File: src/rtl/vga_timing_controller_if.sv
//==============================================================================
// Module   : vga_timing_controller_if
// Purpose  : VRAM address and VGA sync/active bundle from the raster generator.
// Revision : 1.0 - initial release
//==============================================================================
`default_nettype none

interface vga_timing_controller_if;
    logic [13:0] pixel_address;
    logic        VGA_HSYNC;
    logic        VGA_VSYNC;
    logic        video_active;

    modport master (
        output pixel_address,
        output VGA_HSYNC,
        output VGA_VSYNC,
        output video_active
    );

    modport slave (
        input pixel_address,
        input VGA_HSYNC,
        input VGA_VSYNC,
        input video_active
    );
endinterface

`default_nettype wire

File: src/rtl/vga_timing_controller.sv
//==============================================================================
// Module   : vga_timing_controller
// Purpose  : 640x480@60 VGA raster timing with 5x upscaled 128x96 VRAM addressing.
// Revision : 1.0 - initial release
//==============================================================================
`default_nettype none

module vga_timing_controller #(
    parameter int CLK_DIV  = 4,
    parameter int H_ACTIVE = 640,
    parameter int H_FP     = 16,
    parameter int H_SYNC   = 96,
    parameter int H_BP     = 48,
    parameter int V_ACTIVE = 480,
    parameter int V_FP     = 10,
    parameter int V_SYNC   = 2,
    parameter int V_BP     = 33,
    parameter int SCALE    = 5,
    parameter int IMG_W    = 128,
    parameter int IMG_H    = 96
) (
    input  wire logic                 clk,
    input  wire logic                 reset,
    vga_timing_controller_if.master   vga
);

    localparam int c_H_TOTAL    = H_ACTIVE + H_FP + H_SYNC + H_BP;
    localparam int c_V_TOTAL    = V_ACTIVE + V_FP + V_SYNC + V_BP;
    localparam int c_H_SYNC_BEG = H_ACTIVE + H_FP;
    localparam int c_H_SYNC_END = c_H_SYNC_BEG + H_SYNC;
    localparam int c_V_SYNC_BEG = V_ACTIVE + V_FP;
    localparam int c_V_SYNC_END = c_V_SYNC_BEG + V_SYNC;
    localparam int c_DIV_W      = (CLK_DIV > 1) ? $clog2(CLK_DIV) : 1;
    localparam int c_X_W        = $clog2(IMG_W);
    localparam int c_Y_W        = $clog2(IMG_H);

    logic [c_DIV_W-1:0] r_div_cnt;
    logic [9:0]         r_h_cnt;
    logic [9:0]         r_v_cnt;
    logic [2:0]         r_x_sub;
    logic [2:0]         r_y_sub;
    logic [c_X_W-1:0]   r_x_img;
    logic [c_Y_W-1:0]   r_y_img;

    logic [13:0]        r_addr;
    logic               r_hs1;
    logic               r_vs1;
    logic               r_act1;
    logic               r_hs2;
    logic               r_vs2;
    logic               r_act2;

    logic w_pix_en;
    logic w_h_wrap;
    logic w_v_wrap;
    logic w_active;
    logic w_hs;
    logic w_vs;
    logic w_x_sub_last;
    logic w_y_sub_last;

    assign w_pix_en     = (r_div_cnt == c_DIV_W'(CLK_DIV - 1));
    assign w_h_wrap     = (r_h_cnt == 10'(c_H_TOTAL - 1));
    assign w_v_wrap     = (r_v_cnt == 10'(c_V_TOTAL - 1));
    assign w_active     = (r_h_cnt < 10'(H_ACTIVE)) && (r_v_cnt < 10'(V_ACTIVE));
    assign w_hs         = !((r_h_cnt >= 10'(c_H_SYNC_BEG)) && (r_h_cnt < 10'(c_H_SYNC_END)));
    assign w_vs         = !((r_v_cnt >= 10'(c_V_SYNC_BEG)) && (r_v_cnt < 10'(c_V_SYNC_END)));
    assign w_x_sub_last = (r_x_sub == 3'(SCALE - 1));
    assign w_y_sub_last = (r_y_sub == 3'(SCALE - 1));

    // Image coordinates only advance while the next screen pixel/line is still
    // visible, so they saturate at the last image pixel instead of overrunning.
    always_ff @(posedge clk) begin
        if (reset) begin
            r_div_cnt <= '0;
            r_h_cnt   <= '0;
            r_v_cnt   <= '0;
            r_x_sub   <= '0;
            r_x_img   <= '0;
            r_y_sub   <= '0;
            r_y_img   <= '0;
        end else begin
            r_div_cnt <= w_pix_en ? '0 : r_div_cnt + c_DIV_W'(1);
            if (w_pix_en) begin
                if (w_h_wrap) begin
                    r_h_cnt <= '0;
                    r_x_sub <= '0;
                    r_x_img <= '0;
                    if (w_v_wrap) begin
                        r_v_cnt <= '0;
                        r_y_sub <= '0;
                        r_y_img <= '0;
                    end else begin
                        r_v_cnt <= r_v_cnt + 10'd1;
                        if (r_v_cnt < 10'(V_ACTIVE - 1)) begin
                            if (w_y_sub_last) begin
                                r_y_sub <= '0;
                                r_y_img <= r_y_img + c_Y_W'(1);
                            end else begin
                                r_y_sub <= r_y_sub + 3'd1;
                            end
                        end
                    end
                end else begin
                    r_h_cnt <= r_h_cnt + 10'd1;
                    if (w_active && (r_h_cnt < 10'(H_ACTIVE - 1))) begin
                        if (w_x_sub_last) begin
                            r_x_sub <= '0;
                            r_x_img <= r_x_img + c_X_W'(1);
                        end else begin
                            r_x_sub <= r_x_sub + 3'd1;
                        end
                    end
                end
            end
        end
    end

    // Stage 2 trails stage 1 by the VRAM read latency so sync, active and
    // colour all change on the same edge.
    always_ff @(posedge clk) begin
        if (reset) begin
            r_addr <= '0;
            r_hs1  <= 1'b1;
            r_vs1  <= 1'b1;
            r_act1 <= 1'b0;
            r_hs2  <= 1'b1;
            r_vs2  <= 1'b1;
            r_act2 <= 1'b0;
        end else begin
            r_addr <= w_active ? 14'({r_y_img, r_x_img}) : '0;
            r_hs1  <= w_hs;
            r_vs1  <= w_vs;
            r_act1 <= w_active;
            r_hs2  <= r_hs1;
            r_vs2  <= r_vs1;
            r_act2 <= r_act1;
        end
    end

    assign vga.pixel_address = r_addr;
    assign vga.VGA_HSYNC     = r_hs2;
    assign vga.VGA_VSYNC     = r_vs2;
    assign vga.video_active  = r_act2;

endmodule

`default_nettype wire

File: src/flat_wrapper.sv
// flat-port wrapper written by rule: the top's interface ports become plain ports
module vga_timing_controller_flat 
#(
    parameter int CLK_DIV  = 4,
    parameter int H_ACTIVE = 640,
    parameter int H_FP     = 16,
    parameter int H_SYNC   = 96,
    parameter int H_BP     = 48,
    parameter int V_ACTIVE = 480,
    parameter int V_FP     = 10,
    parameter int V_SYNC   = 2,
    parameter int V_BP     = 33,
    parameter int SCALE    = 5,
    parameter int IMG_W    = 128,
    parameter int IMG_H    = 96
)
  (clk, reset, vga_pixel_address, vga_VGA_HSYNC, vga_VGA_VSYNC, vga_video_active);
  vga_timing_controller_if vga_i ();
  input  wire logic clk;
  input  wire logic reset;
  output wire logic [$bits(vga_i.pixel_address)-1:0] vga_pixel_address;
  output wire logic [$bits(vga_i.VGA_HSYNC)-1:0] vga_VGA_HSYNC;
  output wire logic [$bits(vga_i.VGA_VSYNC)-1:0] vga_VGA_VSYNC;
  output wire logic [$bits(vga_i.video_active)-1:0] vga_video_active;
  assign vga_pixel_address = vga_i.pixel_address;
  assign vga_VGA_HSYNC = vga_i.VGA_HSYNC;
  assign vga_VGA_VSYNC = vga_i.VGA_VSYNC;
  assign vga_video_active = vga_i.video_active;
  vga_timing_controller #(.CLK_DIV(CLK_DIV), .H_ACTIVE(H_ACTIVE), .H_FP(H_FP), .H_SYNC(H_SYNC), .H_BP(H_BP), .V_ACTIVE(V_ACTIVE), .V_FP(V_FP), .V_SYNC(V_SYNC), .V_BP(V_BP), .SCALE(SCALE), .IMG_W(IMG_W), .IMG_H(IMG_H)) u_core (.clk(clk), .reset(reset), .vga(vga_i));
endmodule
File: config.mk
export PLATFORM = asap7
export DESIGN_NAME = vga_timing_controller_flat
export DESIGN_NICKNAME = d
export VERILOG_FILES = /design/src/rtl/vga_timing_controller_if.sv /design/src/rtl/vga_timing_controller.sv /design/src/flat_wrapper.sv
export SDC_FILE = /design/constraint.sdc
export NUM_CORES = 1
export LEC_CHECK = 0
export ABC_AREA = 1
export BUFFER_PORTS_ARGS = -buffer_cell BUFx2_ASAP7_75t_R
export CAP_MARGIN = 20
export CELL_PAD_IN_SITES_DETAIL_PLACEMENT = 1
export CELL_PAD_IN_SITES_GLOBAL_PLACEMENT = 2
export CORE_MARGIN = 2.5
export CORE_UTILIZATION = 35
export CORNER = BC
export CTS_CLUSTER_SIZE = 14
export DETAILED_ROUTE_END_ITERATION = 12
export GPL_ROUTABILITY_DRIVEN = 0
export PLACE_DENSITY_LB_ADDON = 0.25
export SLEW_MARGIN = 15
export SYNTH_ARGS = -nofsm -noshare
export SYNTH_HDL_FRONTEND = slang
export SYNTH_SLANG_ARGS = --single-unit
File: constraint.sdc
# times in ps, capacitances in fF
create_clock -name clk -period 620 [get_ports clk]
set_clock_uncertainty 20 [all_clocks]
set_input_delay 124 -clock clk [delete_from_list [all_inputs] [get_ports clk]]
set_output_delay 124 -clock clk [all_outputs]
set_load 1 [all_outputs]
# == Yosys cells after proc, flatten, opt, wreduce, memory -nomap -nowiden ==
# Cells that the tools add are included.
# Widths: inputs -> output; s select.
# totals
elab_cells,66
regBits,62
output_inout_bits,17
inputBits,2
# classes
n_eq_ne,5
n_reduce_logical,17
bitwise_logic,1
order_cmp,8
n_mux,14
add_sub_neg,7
# ops
cell,n
$mux 7,6
$lt 10x10->1 const B,3
$lt 10x9->1 const B,3
$add 10x1->10 const B,2
$eq 10x10->1 const B,2
$mux 10,2
$mux 3,6
$add 7x1->7 const B,2
$ge 10x10->1 const B,1
$ge 10x9->1 const B,1
$reduce_bool 2->1,4
$add 3x1->3 const B,2
$eq 3x3->1 const B,2
$reduce_and 3->1,2
$logic_and 1x1->1,4
$reduce_and 2->1,2
$reduce_and 4->1,1
$reduce_or 2->1,2
$add 2x1->2 const B,1
$eq 2x2->1 const B,1
$logic_not 1->1,2
$not 1->1,1

# == Logic depth before layout (Yosys ltp) ==
# Gate-level depths: netlist of run 1.
# depth
depth_word,5
mapped_depth,9
depth_no_buf,9

# == Least setup slack after synthesis of run 1 ==
# OpenSTA, ideal clock, no wires.
# synth_path
kind,in2reg
from,input port reset
to,register u_core.r_v_cnt[2]
setup_ps,13.9
path_buffers,3
cell_stages,4
arrival_ps,209.8
path_slack_ps,376.4
required_time_ps,586.1
cell_sequence,BUFx2 BUFx2 BUFx2 AOI21x1
# synth_rtl
element,line,source
"start, declared",flat_wrapper.sv:20,input wire logic reset;
"end signal, assigned",vga_timing_controller.sv:94,r_v_cnt <= r_v_cnt + 10'd1;
"end, declared",vga_timing_controller.sv:39,logic [9:0] r_v_cnt;
# No word-level cell between the ends.

# == Final worst setup path of run 1 ==
# layout_path
from,input port reset
to,register u_core.r_v_cnt[1]
# No word-level cell between the ends.

==> flow_summary_export.csv, run 1 <==
group,metric,value,unit
min_path,hp-start,"u_core.r_hs1",
status,status,"finished clean",
sta,setup_violations,0,
clock_network,clockBufferDepth,2,
setup_path,critical_path_buf_inv_count,2,
die,pin_count,19,
pwr,p_leak,32.8,nW
grt,grt_overflow,0,
sta,finalHoldViolCount,0,
sta,timing_worst_slew_pin_value,141,ps
clock_network,cts_sinks,62,
min_path,hold_path_end,"u_core.vga.VGA_HSYNC",
logic_synthesis,syn_area,49.3,um^2
clock_network,postCtsSetupRepairBufs,0,
clock_network,cts_resized,0,
die,core_region_area,137,um^2
sta,fin_setup_tns,0,ps
setup_path,cp_max_fo,32,
sta,grt_setup_unrepaired,"false",
setup_path,reg2reg_to,"u_core.r_y_img[2]",
routing,drt-initial-drc-count,83,
logic_synthesis,synth_cell_types,32,
clock_network,htreeDepth,3,
logic_synthesis,ys_ff_latch,62,
routing,via_per_inst,5.85,
setup_path,cp_top_family,"buffers and inverters",
finish,antenna_cells,0,
logic_synthesis,synthFlopType,"DFFHQNx1",
clock_network,clk_latency,47,ps
logic_synthesis,syn-num-nets,396,
min_path,min-delay-path-class,"register to register",
place,port_buffers,18,
setup_path,path_cells,"BUFx2 > INVx1 > OA211x2",
logic_synthesis,syn_area_per_cell,0.125,um^2
die,dieArea,285,um^2
run,drv_cap,0,
grt,grt_max_degree,33,
routing,totalWireLength,857,um
setup_path,criticalPathCategory,"input port to register",
sta,fmax,3.34,GHz
die,dieHeight,16.9,um
finish,final-instance-count-excl-fill,505,
setup_path,end_kind,"register",
routing,num_vias,2954,
die,die_x,16.9,um
pwr,power_density,5190,nW/um^2
clock_network,cts-root-buf,"BUFx4",
setup_path,max_stage_delay,77,ps
die,row_count,43,
logic_synthesis,yosysSeqAreaShare,36.7,%
routing,wl_per_cell,1.70,um
setup_path,rr_startpoint,"u_core.r_v_cnt[9]",
clock_network,hold_buffers,0,
setup_path,rrSetupSlack,368,ps
die,initial_core_util,35.9,%
logic_synthesis,synth_most_common_cell,"DFFHQNx1",
setup_path,reg2reg_depth,7,
logic_synthesis,synth_top_area_share,36.7,%
finish,drive_gt1_share,24.1,%
logic_synthesis,async_flop_share,0,%
sta,min_period,300,ps
logic_synthesis,synth_common_cells,"DFFHQNx1 (62), INVx1 (57), NAND2x1 (52), NOR2x1 (41), AOI21x1 (31)",
clock_network,clk_pin_slew,15,ps
setup_path,crit_required,644,ps
finish,area.growth.synth_to_final,9.55,%
min_path,min_path_cells,1,
grt,grt_usage,3.90,%
sta,fin_crit_sh,48.4,%
grt,grt_pass1_wl,1430,um
routing,first_pass_iters,2,
pwr,vdd_ir_drop_max,1.12,mV
logic_synthesis,ys_warn_count,1,
finish,nNetsFinal,416,
setup_path,cp_slowest_cell,"INVx1",
routing,drc,0,
logic_synthesis,synthTopCellsByArea,"DFFHQNx1 (37%), NAND2x1 (9.2%), AOI21x1 (7.3%)",
setup_path,crit_arrival,324,ps
sta,slew_headroom,56.1,%
clock_network,cts_tree,"built",
sta,slew_viol_final,0,
setup_path,setup.worst_path.start_class,"input port",
place,dp_hpwl,638,um
grt,grt_pass1_vias,2985,
place,place_inst,489,
clock_network,numCtsBuffers,9,
logic_synthesis,netlist_instances,394,
logic_synthesis,yosysTopAreaCell,"DFFHQNx1",
routing,ant_nets,0,
## worst max-delay path by stage
stage	startpoint	to	slack, ps	cells after the start
after floorplan	reset	u_core.r_v_cnt[2]	376	4
after global placement	reset	u_core.r_v_cnt[1]	262	3
after detailed placement	reset	u_core.r_v_cnt[1]	261	3
after CTS	reset	u_core.r_v_cnt[1]	319	3
after global routing	reset	u_core.r_v_cnt[1]	312	3
final	reset	u_core.r_v_cnt[1]	320	3
## report_power, final
part             total, W  leakage (nW)  switching, W  internal, W
Combinational  0.00000918          21.4    0.00000668   0.00000248
Sequential       0.000153          10.0    0.00000140     0.000152
Clock            0.000118          1.32     0.0000577    0.0000606
Total            0.000281          32.8     0.0000658     0.000215
## registers in the layout, summed over array words and instances, names as in the netlist
name,flops
u_core.r_act1,1
u_core.vga.video_active,1
u_core.vga.pixel_address,14
u_core.vga.VGA_HSYNC,1
u_core.r_y_img,7
u_core.r_hs1,1
u_core.vga.VGA_VSYNC,1
u_core.r_div_cnt,2
u_core.r_v_cnt,10
u_core.r_x_sub,3
u_core.r_x_img,7
u_core.r_vs1,1
u_core.r_h_cnt,10
u_core.r_y_sub,3
## through the flow
stage	setup WS (ps)	hold WS [ps]	power (W)	utilization, %	area (um^2)
2_1_floorplan	376	10.4	0.000167	-	49.3
3_3_place_gp	262	10.7	0.000168	38.1	52.3
3_5_place_dp	261	11.1	0.000168	38.1	52.3
4_1_cts	319	11.5	0.000283	39.3	54.0
5_1_grt	312	12.7	0.000288	39.3	54.0
6_report	320	11.4	0.000281	39.3	54.0
## routing by layer
metal  global-route usage, %  vias to the layer above  routed length (um)
M7                         0                        -                   0
M6                         0                        0                   0
M5                      1.30                        0                  19
M4                      1.47                       19                  34
M3                      7.31                       49                 393
M2                      8.94                     1605                 410
M1                         -                     1281                   -
## cells in the final DEF, fill, tap and decap left out, drive strengths merged
cell,instances
INV,67
OR3,1
OR5,1
OR4,7
AOI221,1
OR2,3
XNOR2,2
AO21,18
NOR2,44
AND3,15
AOI21,31
OAI21,16
AOI211,3
XOR2,11
AND2,26
NAND2,59
BUF,32
OA211,2
AND4,4
NAND3,9
OA21,2
DFFHQN,62
NOR3,3
## cells by family after synthesis
| group | count (synthesis) | share of synthesized area (%) |
|---|---|---|
| flip-flops | 62 | 36.7 |
| AO/OA/AOI/OAI | 73 | 16.7 |
| buffers and inverters | 74 | 7.78 |
| XOR/XNOR | 13 | 4.23 |
| AND/OR/NAND/NOR | 172 | 34.7 |
## final cells by class
| cell class | instances | area (um^2) |
|---|---|---|
| multi-input cells | 258 | 27.4 |
| fillers | 872 | 83.3 |
| flip-flops and latches | 62 | 18.1 |
| inverters | 65 | 3.00 |
| repair buffers | 18 | 1.31 |
| well taps | 86 | 2.51 |
| clock inverters | 2 | 0.146 |
| clock buffers | 14 | 1.57 |
Note: power is estimated with default switching activity, not from simulation.
==> run 2: changes to the inputs <==
==> constraint.sdc (replaced) <==
# times in ps, capacitances in fF
create_clock -name clk -period 270 [get_ports clk]
set_clock_uncertainty 20 [all_clocks]
set_input_delay 54 -clock clk [delete_from_list [all_inputs] [get_ports clk]]
set_output_delay 54 -clock clk [all_outputs]
set_load 1 [all_outputs]
==> run 2 against run 1 <==
- total power rose to 2.5 times the previous value
- non-clock buffer count rose by 6
- register-to-register slack got worse by 340 ps
- first-iteration DRC count fell by 60%
- largest cell class unchanged
- largest power group unchanged
- highest routed layer unchanged
==> flow_summary_export.csv, run 2 (synthesis results as in run 1) <==
group,metric,value,unit
setup_path,reg2reg_to,"u_core.r_y_img[2]",
clock_network,cts-root-buf,"BUFx4",
finish,nNetsFinal,422,
setup_path,end_kind,"register",
setup_path,critical_path_cell_count,9,
grt,grt_max_degree,32,
finish,final_util,40.1,%
sta,setup_violations,0,
die,die_x,16.9,um
clock_network,clk_latency,48,ps
die,row_count,43,
routing,num_vias,3034,
die,pin_count,19,
grt,grt_overflow,0,
routing,drc,0,
grt,grt_pass1_wl,1470,um
setup_path,max_stage_delay,50,ps
sta,fin_crit_sh,90.1,%
sta,fin_setup_tns,0,ps
finish,area.growth.synth_to_final,11.7,%
routing,wl_per_cell,1.73,um
grt,busiest_layer,"M2",
sta,slew_viol_final,0,
setup_path,setup.worst_path.start_class,"register",
sta,finalHoldViolCount,0,
pwr,finalPower,0.000715,W
clock_network,cts_tree,"built",
finish,fill_cells,852,
setup_path,cp_top_family,"simple AND/OR/NAND/NOR gates",
sta,timing_worst_slew_pin_value,109,ps
setup_path,critical_path.startpoint,"u_core.r_h_cnt[4]",
die,dieHeight,16.9,um
finish,largest_register_ffs,14,
place,post_dp_cell_area,52.9,um^2
setup_path,crit_arrival,258,ps
routing,wl_m2,397,um
sta,min_period,243,ps
finish,stdcell_area,55.1,um^2
setup_path,crit_end,"u_core.r_y_img[2]",
clock_network,postCtsSetupRepairBufs,0,
place,port_buffers,18,
setup_path,criticalPathCategory,"register to register",
clock_network,hold_buffers,0,
sta,grt_setup_unrepaired,"false",
pwr,power_density,13000,nW/um^2
finish,antenna_cells,0,
setup_path,cp_slowest_cell,"DFFHQNx1",
finish,mostFrequentLayoutCells,"DFFHQNx1 (62), INVx1 (57), NAND2x1 (52)",
sta,holdWs,11.1,ps
clock_network,htreeDepth,3,
grt,grt_util_m3,7.82,%
place,dp_hpwl,647,um
clock_network,numCtsBuffers,9,
setup_path,reg2reg_depth,9,
clock_network,clockBufferDepth,2,
die,initial_core_util,35.9,%
finish,drive_gt1_share,25.2,%
grt,use_m2,8.90,%
setup_path,crit_top_cell,"NAND2x2",
run,drv_cap,0,
routing,wl_m4,41,um
setup_path,critical_path_buf_inv_count,3,
status,status,"finished clean",
setup_path,rrSetupSlack,27,ps
setup_path,path_cells,"INVx2 > NAND2x2 > NOR3x2 > NAND3x2 > INVx4 > NAND2x2 > BUFx3 > OAI21x1 > AOI21x1",
pwr,vdd_ir_drop_max,4.80,mV
setup_path,rr_startpoint,"u_core.r_h_cnt[4]",
clock_network,cts_sinks,62,
sta,fmax,4.11,GHz
routing,m3WireLength,422,um
setup_path,crit_required,285,ps
routing,drt-initial-drc-count,33,
pwr,p_leak,34.2,nW
min_path,min-delay-path-class,"register to register",
die,dieArea,285,um^2
setup_path,cp_max_fo,9,
grt,grt_pass1_vias,3125,
grt,use_m4,1.45,%
sta,slew_headroom,65.8,%
routing,ant_nets,0,
clock_network,clk_pin_slew,19,ps
routing,first_pass_iters,2,
die,core_region_area,137,um^2
routing,via_per_inst,5.94,
clock_network,cts_resized,0,
routing,totalWireLength,882,um
grt,grt_usage,4.06,%
finish,layout_commonest_cell,"DFFHQNx1",
[run 2: cell types whose count changed in the layout (fill, tap and decap cells not counted)]
cell    delta
BUFx12     -1
BUFx2      -1
BUFx24     +2
BUFx3      +5
BUFx4f     -3
BUFx6f     +1
INVx3      +1
INVx5      +2
[run 2: area by class of cell]
class / instances / area (um^2) / area share, %
clock buffer: 11 / 1.79 / 3.25
sequential: 62 / 18.1 / 32.8
inverter: 65 / 3.00 / 5.45
timing repair buffer: 24 / 1.90 / 3.44
multi-input combinational: 258 / 27.4 / 49.7
clock inverter: 5 / 0.423 / 0.767
tap: 86 / 2.51 / 4.55
[run 2: routing by layer]
layer / part of all wire (%) / up-vias
M1: - / 1293
M7: 0 / -
M2: 45 / 1659
M3: 48 / 60
M4: 4.6 / 22
M6: 0 / 0
M5: 2.3 / 0
[run 2: power by group]
group	total [W]	internal (W)	switching [W]
registers	0.000351	0.000348	0.00000321
clock network	0.000342	0.000189	0.000153
logic	0.0000223	0.00000653	0.0000157
[run 2: stage by stage]
step / cells / setup WS (ps)
finish: 511 / 26.6
detailed placement: 495 / 28.4
global route: 511 / 16.5
floorplan: 394 / 51.4
global placement: 495 / 34.4
CTS: 511 / 26.7
[run 2: how the worst min path moves through the flow]
stage	start	endpoint	slack (ps)	depth (start not counted)
6_report	u_core.r_vs1	u_core.vga.VGA_VSYNC	11	1
3_5_place_dp	u_core.r_hs1	u_core.vga.VGA_HSYNC	11	1
5_1_grt	u_core.r_vs1	u_core.vga.VGA_VSYNC	13	1
2_1_floorplan	u_core.r_hs1	u_core.vga.VGA_HSYNC	10	1
3_3_place_gp	u_core.r_hs1	u_core.vga.VGA_HSYNC	11	1
4_1_cts	u_core.r_vs1	u_core.vga.VGA_VSYNC	12	1
